==> src/rtl/control_unit.sv <==
// control_unit: multicycle control FSM for the stack-assisted RISC core.
// Outputs are decoded combinationally from the phase register and inputs.
module control_unit (
  input  logic       clk,
  input  logic       rst_n,
  input  logic [1:0] inst_type,
  input  logic [4:0] inst_function,
  input  logic       stop_bit,
  input  logic       zero_flag,
  output logic       ExSrc,
  output logic       ExS,
  output logic       RS2src,
  output logic       WB,
  output logic       MemR,
  output logic       MemW,
  output logic       WBdata,
  output logic       PCsrc,
  output logic       PCaddSrc1,
  output logic       PCaddSrc2,
  output logic       ALUsrc,
  output logic       StR,
  output logic       StW,
  output logic [3:0] ALUop,
  output logic [2:0] next_state
);

  typedef enum logic [2:0] {
    S_IF  = 3'd0,
    S_ID  = 3'd1,
    S_EX  = 3'd2,
    S_MEM = 3'd3,
    S_WB  = 3'd4
  } state_t;

  state_t state;
  state_t nxt;

  logic [3:0] fn;
  logic       unused_fn;
  assign fn        = inst_function[3:0];
  assign unused_fn = inst_function[4];

  logic       is_j, is_jal, is_lw, is_sw, is_beq, is_nop;
  logic       d_exsrc, d_exs, d_rs2, d_alusrc, d_wbdata;
  logic [3:0] d_aluop;

  always_comb begin
    is_j     = 1'b0;
    is_jal   = 1'b0;
    is_lw    = 1'b0;
    is_sw    = 1'b0;
    is_beq   = 1'b0;
    is_nop   = 1'b0;
    d_exsrc  = 1'b0;
    d_exs    = 1'b0;
    d_rs2    = 1'b0;
    d_alusrc = 1'b0;
    d_wbdata = 1'b0;
    d_aluop  = 4'd0;
    unique case (inst_type)
      2'b00: begin
        unique case (fn)
          4'd0:       d_aluop = 4'd0;
          4'd1:       d_aluop = 4'd1;
          4'd2, 4'd3: d_aluop = 4'd2;
          default:    is_nop  = 1'b1;
        endcase
      end
      2'b01: begin
        // J-type offsets are signed PC-relative displacements
        unique case (fn)
          4'd0: begin
            is_j  = 1'b1;
            d_exs = 1'b1;
          end
          4'd1: begin
            is_j   = 1'b1;
            is_jal = 1'b1;
            d_exs  = 1'b1;
          end
          default: is_nop = 1'b1;
        endcase
      end
      2'b10: begin
        unique case (fn)
          4'd0: d_alusrc = 1'b1;
          4'd1: begin
            d_alusrc = 1'b1;
            d_exs    = 1'b1;
            d_aluop  = 4'd1;
          end
          4'd2: begin
            is_lw    = 1'b1;
            d_alusrc = 1'b1;
            d_exs    = 1'b1;
            d_wbdata = 1'b1;
            d_aluop  = 4'd1;
          end
          4'd3: begin
            is_sw    = 1'b1;
            d_alusrc = 1'b1;
            d_exs    = 1'b1;
            d_rs2    = 1'b1;
            d_aluop  = 4'd1;
          end
          4'd4: begin
            is_beq  = 1'b1;
            d_exs   = 1'b1;
            d_rs2   = 1'b1;
            d_aluop = 4'd2;
          end
          default: is_nop = 1'b1;
        endcase
      end
      2'b11: begin
        unique case (fn)
          4'd0: begin
            d_exsrc  = 1'b1;
            d_alusrc = 1'b1;
            d_aluop  = 4'd3;
          end
          4'd1: begin
            d_exsrc  = 1'b1;
            d_alusrc = 1'b1;
            d_aluop  = 4'd4;
          end
          4'd2:    d_aluop = 4'd3;
          4'd3:    d_aluop = 4'd4;
          default: is_nop  = 1'b1;
        endcase
      end
      default: is_nop = 1'b1;
    endcase
  end

  always_comb begin
    nxt = S_IF;
    case (state)
      S_IF:  nxt = S_ID;
      S_ID:  nxt = (is_j || is_nop) ? S_IF : S_EX;
      S_EX: begin
        if (is_lw || is_sw) nxt = S_MEM;
        else if (is_beq)    nxt = S_IF;
        else                nxt = S_WB;
      end
      S_MEM: nxt = is_lw ? S_WB : S_IF;
      S_WB:  nxt = S_IF;
      default: nxt = S_IF;
    endcase
  end

  always_ff @(posedge clk or negedge rst_n) begin
    if (!rst_n) state <= S_IF;
    else        state <= nxt;
  end

  logic live, fin, taken, pop;

  // live: a legal post-fetch phase; fin: last phase of the instruction
  assign live  = rst_n && (state != S_IF) && (state <= S_WB);
  assign fin   = live && (nxt == S_IF);
  assign taken = is_beq && (state == S_EX) && zero_flag;
  assign pop   = fin && stop_bit && !is_j && !is_nop && !taken;

  assign ExSrc  = live && d_exsrc;
  assign ExS    = live && d_exs;
  assign RS2src = live && d_rs2;
  assign ALUsrc = live && d_alusrc;
  assign WBdata = live && d_wbdata;
  assign ALUop  = live ? d_aluop : 4'd0;

  assign WB   = live && (state == S_WB);
  assign MemR = live && (state == S_MEM) && is_lw;
  assign MemW = live && (state == S_MEM) && is_sw;
  assign StW  = live && (state == S_ID) && is_jal;

  assign PCaddSrc1 = 1'b0;
  assign PCaddSrc2 = fin && (is_j || taken);
  assign PCsrc     = pop;
  assign StR       = pop;

  assign next_state = rst_n ? nxt : S_IF;

endmodule

==> config.mk <==
export PLATFORM = ihp-sg13g2
export DESIGN_NAME = control_unit
export DESIGN_NICKNAME = d
export VERILOG_FILES = /design/src/rtl/control_unit.sv
export SDC_FILE = /design/constraint.sdc
export NUM_CORES = 1
export LEC_CHECK = 0
export CORE_AREA = 17 17 80 83
export CTS_CLUSTER_SIZE = 6
export DETAILED_ROUTE_END_ITERATION = 10
export DIE_AREA = 0 0 97 100
export DONT_BUFFER_PORTS = 1
export SLEW_MARGIN = 20
export SYNTH_ARGS = -nofsm -noshare
export SYNTH_HDL_FRONTEND = slang
export SYNTH_SLANG_ARGS = --single-unit
export TNS_END_PERCENT = 1
==> constraint.sdc <==
create_clock -name clk -period 2.3 [get_ports clk]
set_input_delay 0.69 -clock clk [delete_from_list [all_inputs] [get_ports clk]]
set_output_delay 0.69 -clock clk [all_outputs]
set_load 0.03 [all_outputs]
Word level (Yosys, flattened, before mapping):

Index checks and enable logic that the tools add are counted.
Widths: inputs -> output; s select.

* output and inout port bits: 20
* logic and storage cells: 87
* flip-flop bits (word level): 3

* equal/unequal tests: 11
* reductions and logical operators: 42
* muxes and demuxes: 32
* magnitude comparators: 1

Operators by type and width (number)
* $logic_and 1x1->1: 21
* $mux 1: 18
* $mux 3: 4
* $pmux 3 s4: 1
* $reduce_or 2->1: 6
* $pmux 3 s3: 1
* $eq 4x2->1 const B: 2
* $pmux 2 s2: 2
* $reduce_or 4->1: 2
* $eq 3x2->1 const B: 2
* $logic_not 3->1: 2
* $pmux 3 s2: 1
* $reduce_or 5->1: 1
* $eq 2x2->1 const B: 2
* $eq 4x1->1 const B: 1
* $eq 4x3->1 const B: 1
* $logic_not 4->1: 1
* $mux 4: 1
* $pmux 1 s2: 2
* $eq 3x1->1 const B: 1
* $eq 3x3->1 const B: 1
* $le 3x3->1 const B: 1
* $logic_not 1->1: 3
* $logic_or 1x1->1: 3
* 6 further kinds: 6

Logic depth before layout (Yosys ltp):

* depth after elaboration: 13
* mapped depth: 6
* depth with buffers taken out: 4

Worst setup path before layout:

Ideal clock, no wire load.

* path kind: in2out
* start point: input port inst_type[1]
* end point: output port StR
* required time: 1610 ps
* stages on the path: 6
* path slack: -225 ps
* data arrival time: 1835 ps
* cells stage by stage: buf_8 nand2b_1 a22oi_1 o21ai_1 nor4_1 buf_1

* word-level cells in the longest chain between the ends: 12
* elaborated cells on any way between the ends: 28
* those cells by class: eq/ne (3); mux (10); reduce/logical (15)

Ends and longest elaborated chain
* start: declaration: RTL line 6 `input logic [1:0] inst_type,`
* $eq 2x2->1 or $logic_not 2->1 (tied branches): RTL line 60 `unique case (inst_type)`
* $reduce_or 2->1 (no source line)
* $pmux 1 s3: RTL line 60
* $logic_or 1x1->1: RTL line 140 `S_ID: nxt = (is_j || is_nop) ? S_IF : S_EX;`
* $mux 2: RTL line 140
* $pmux 3 s4 *: RTL line 138 `case (state)`
* named net nxt[1]: RTL line 36 `state_t nxt;`
* $logic_not 3->1 *: RTL line 161 `assign fin = live && (nxt == S_IF);`
* $logic_and 1x1->1 *: RTL line 161
* $logic_and 1x1->1 * (4 in a row): RTL line 163 `assign pop = fin && stop_bit && !is_j && !is_nop && !taken;`
* end: declaration: RTL line 21 `output logic StR,`

The timed path passes the listed nets; every way through them passes the cells marked *.

Final worst setup path:

* start point: input port inst_type[1]
* end point: output port StR

* elaborated cells on any way between the ends: 28
* those cells by class: eq/ne (3); mux (10); reduce/logical (15)

RTL lines
* $eq 2x2->1 *: RTL line 60
* $mux 1: RTL line 60
* $mux 3 or $logic_or 1x1->1 (tied branches): RTL line 143, 142
* $mux 3: RTL line 142 `if (is_lw || is_sw) nxt = S_MEM;`
* $pmux 3 s4 *: RTL line 138
* named net nxt[2]: RTL line 36
* $logic_not 3->1 *: RTL line 161
* $logic_and 1x1->1 *: RTL line 161
* $logic_and 1x1->1 * (4 in a row): RTL line 163

Marked as above.

==> results.toml <==
[cells_and_area]
regArea_um2 = 147
final_nets = 103
reg_top3 = "state x3"
syn_to_final_growth_pct = -2.35
drive_gt1_share_pct = 8.79
multiInputGateArea_um2 = 702
largest-register = "state"
final.fill_count = 281
largest_reg_flops = 3
antenna_cells = 0

[routing]
top_layer_used = "Metal4"
metal3_wirelength_um = 1130
ant_nets = 0
detailedRoute.firstPassIterationCount = 4
wire_per_inst_um = 27.2
wl_metal4_um = 25
drc = 0
drt_iter0_drc = 39
wl_metal2_um = 1310
via_per_inst = 6.41
wirelength_um = 2470
vias = 583

[yosys]
synthMuxAreaShare_pct = 0
synthXorXnorAreaFrac_pct = 0
ys_types = 27
synth_compound_area_share_pct = 16.3
yosys.area_share.simple_pct = 51.5
syn_area_um2 = 1000
yosysWarnings = 1
synth_top_area_share_pct = 14.6
post-synth-top-area-cell = "dfrbpq_1"
synth_comb_area_leader = "simple AND/OR/NAND/NOR gates"
synthTopCellsByArea = "dfrbpq_1 15%, buf_8 9.4%, nor2_1 6.5%"
ys_seq_area_share_pct = 14.6
ys_ff_latch = 3
syn_avg_cell_area_um2 = 11.4
synthCells = 88

[power_and_ir_drop]
pwr_density_cell_nw_per_um2 = 243
p_total_uw = 238
ir_drop_mv = 0.270
p_leak_nw = 174

[worst_setup_path]
critical_path.slowest_cell = "a221oi_1"
worstRegToRegCells = 3
crit_path_end_kind = "primary output"
crit_required_ns = 1.61
reg2reg_from = "state[0]$_DFF_PN0_"
worst_ep_arrival_time_ns = 1.51
crit_chain = "nor2b_2, nand4_1, a221oi_1, nor4_2, buf_2"
path_class = "in -> out"
max_stage_delay_ns = 0.28
cp-startpoint = "inst_type[1]"
worstPathMaxFanout = 9
critPathLaunchType = "input pin"

[floorplanning]
dieArea_um2 = 9700
initial_core_util_pct = 26.6
die_w_um = 97
ios = 31
die_y_um = 100
coreArea_um2 = 3770
num_rows = 16
tapCellCount = 0

[timing]
period_share_pct = 95.4
maxSlewViolCount = 0
fmax_mhz = 456
setup_viol = 0
fin_ws_ns = 0.105
skew_ns = 0.00447
tightest_slew_ns = 0.304
finalSetupTns_ns = 0
drv_fanout = 0
final-hold-violation-count = 0
rsz0062_at_grt = "no"
max_slew_margin_pct = 87.9
finalCriticalPeriod_ns = 2.20

[place]
post-dp-hpwl_um = 2030
gp_congestion = 0.472
post-place-ws_ns = 0.0760
io_buffers = 0

[worst_hold_path]
min_from = "state[1]$_DFF_PN0_"
hold_class = "reg -> reg"
hold_depth = 1

[grt]
grt_max_degree = 12
antenna_found_initial = 0
grt_pass1_vias = 614
globalRouteTotalUtil_pct = 3.81
grt_pass1_wl_um = 3920
gr-total-overflow = 0

[clock_tree]
cts_tree = "built"
clock_sinks = 3
worst_skew_pair.late_latency_ns = 0.14
cts_buffers = 3
htree_levels = 1
cts_root_buffer = "buf_2"
cts_buffer_depth = 2
clkTransAtPathRegs_ns = 0.03

[job]
cap_violations = 0

[outcome]
status = "complete, no violations"
path summary, 6_finish.rpt:
kind	end	slack, ns
worst min register to register	state[0]$_DFF_PN0_	0.39
worst min-delay path	state[0]$_DFF_PN0_	0.39
min in group asynchronous	state[0]$_DFF_PN0_	0.64
max in group asynchronous	state[1]$_DFF_PN0_	1.63
worst max register to register	state[1]$_DFF_PN0_	1.40
worst max-delay path	StR	0.10
cell type report:
cell class              count  share of cell area, %
multi-input cells          69                   71.7
tie cells                   2                   1.48
inverters                   7                   3.89
clock buffers               3                   2.78
repair buffers              6                   4.63
flip-flops and latches      3                   15.0
clock inverters             1                  0.556
cells by family after synthesis:
family,count (synthesis)
and+or+nand+nor,53
AOI/OAI and AO/OA,16
buffers and inverters,15
DFF,3
other,1
timing repair:
action                                  in CTS  in global routing
endpoints found under the setup margin       0                  1
resized for setup                            0                  1
hold buffers                                 0                  0
setup buffers                                0                  0
endpoints found under the hold margin        0                  0
synth_stat cells:
| library cell | count |
|---|---|
| nand3b_1 | 3 |
| o21ai_1 | 5 |
| nor2_2 | 1 |
| and4_1 | 2 |
| nor4_1 | 4 |
| and2_1 | 4 |
| a21o_1 | 2 |
| a22oi_1 | 3 |
| nor2_1 | 9 |
| or2_1 | 6 |
| nand3_1 | 3 |
| a221oi_1 | 1 |
| nand2_1 | 2 |
| buf_1 | 3 |
| tielo | 1 |
| or4_1 | 2 |
| dfrbpq_1 | 3 |
| a21oi_1 | 5 |
| buf_4 | 1 |
| nor3_1 | 3 |
| nand4_1 | 2 |
| nand2b_1 | 6 |
| nor2b_1 | 3 |
| buf_8 | 4 |
| inv_1 | 7 |
| nor2b_2 | 1 |
| or3_1 | 2 |
critical path: cells and delay by family:
kind / cells / cell delay, ns
buf+inv: 1 / 0.17
simple gates: 3 / 0.36
compound gates: 1 / 0.28
per-stage QoR:
stage               std cells  hold slack (ns)  utilization [%]  area, um^2
finish                     91            0.392             26.0         980
floorplan                  89            0.325                -        1020
global placement           87            0.374             24.8         936
CTS                        91            0.386             25.7         969
detailed placement         87            0.379             24.8         936
global route               91            0.416             26.0         980
cells in the final DEF (no fill, tap or decap):
master and n:
inv_1 8, nor4_1 2, nand3_1 3, or2_1 6
buf_1 5, nor3_1 3, and4_1 2, a21oi_1 5
a21o_1 2, nor2_2 1, nor4_2 2, and2_1 4
dfrbpq_1 3, or3_1 2, nand2b_1 6, nor2_1 9
or4_1 2, a22oi_1 3, o21ai_1 5, nor2b_1 3
nand3b_1 3, a221oi_1 1, nor2b_2 1, nand2_1 2
nand4_1 2, buf_2 4, tielo 2
layer usage:
layer	global-route usage [%]	vias up
Metal3	5.85	9
Metal5	0	-
Metal1	-	307
Metal2	10.0	267
Metal4	0	0
power by group:
| group | internal, mW | total, mW | switching (mW) |
|---|---|---|---|
| logic | 0.0351 | 0.0889 | 0.0538 |
| registers | 0.0892 | 0.105 | 0.0154 |
| clock network | 0.0267 | 0.0446 | 0.0177 |
| total | 0.151 | 0.238 | 0.0869 |
No activity file was read; power rests on OpenSTA's default activity.
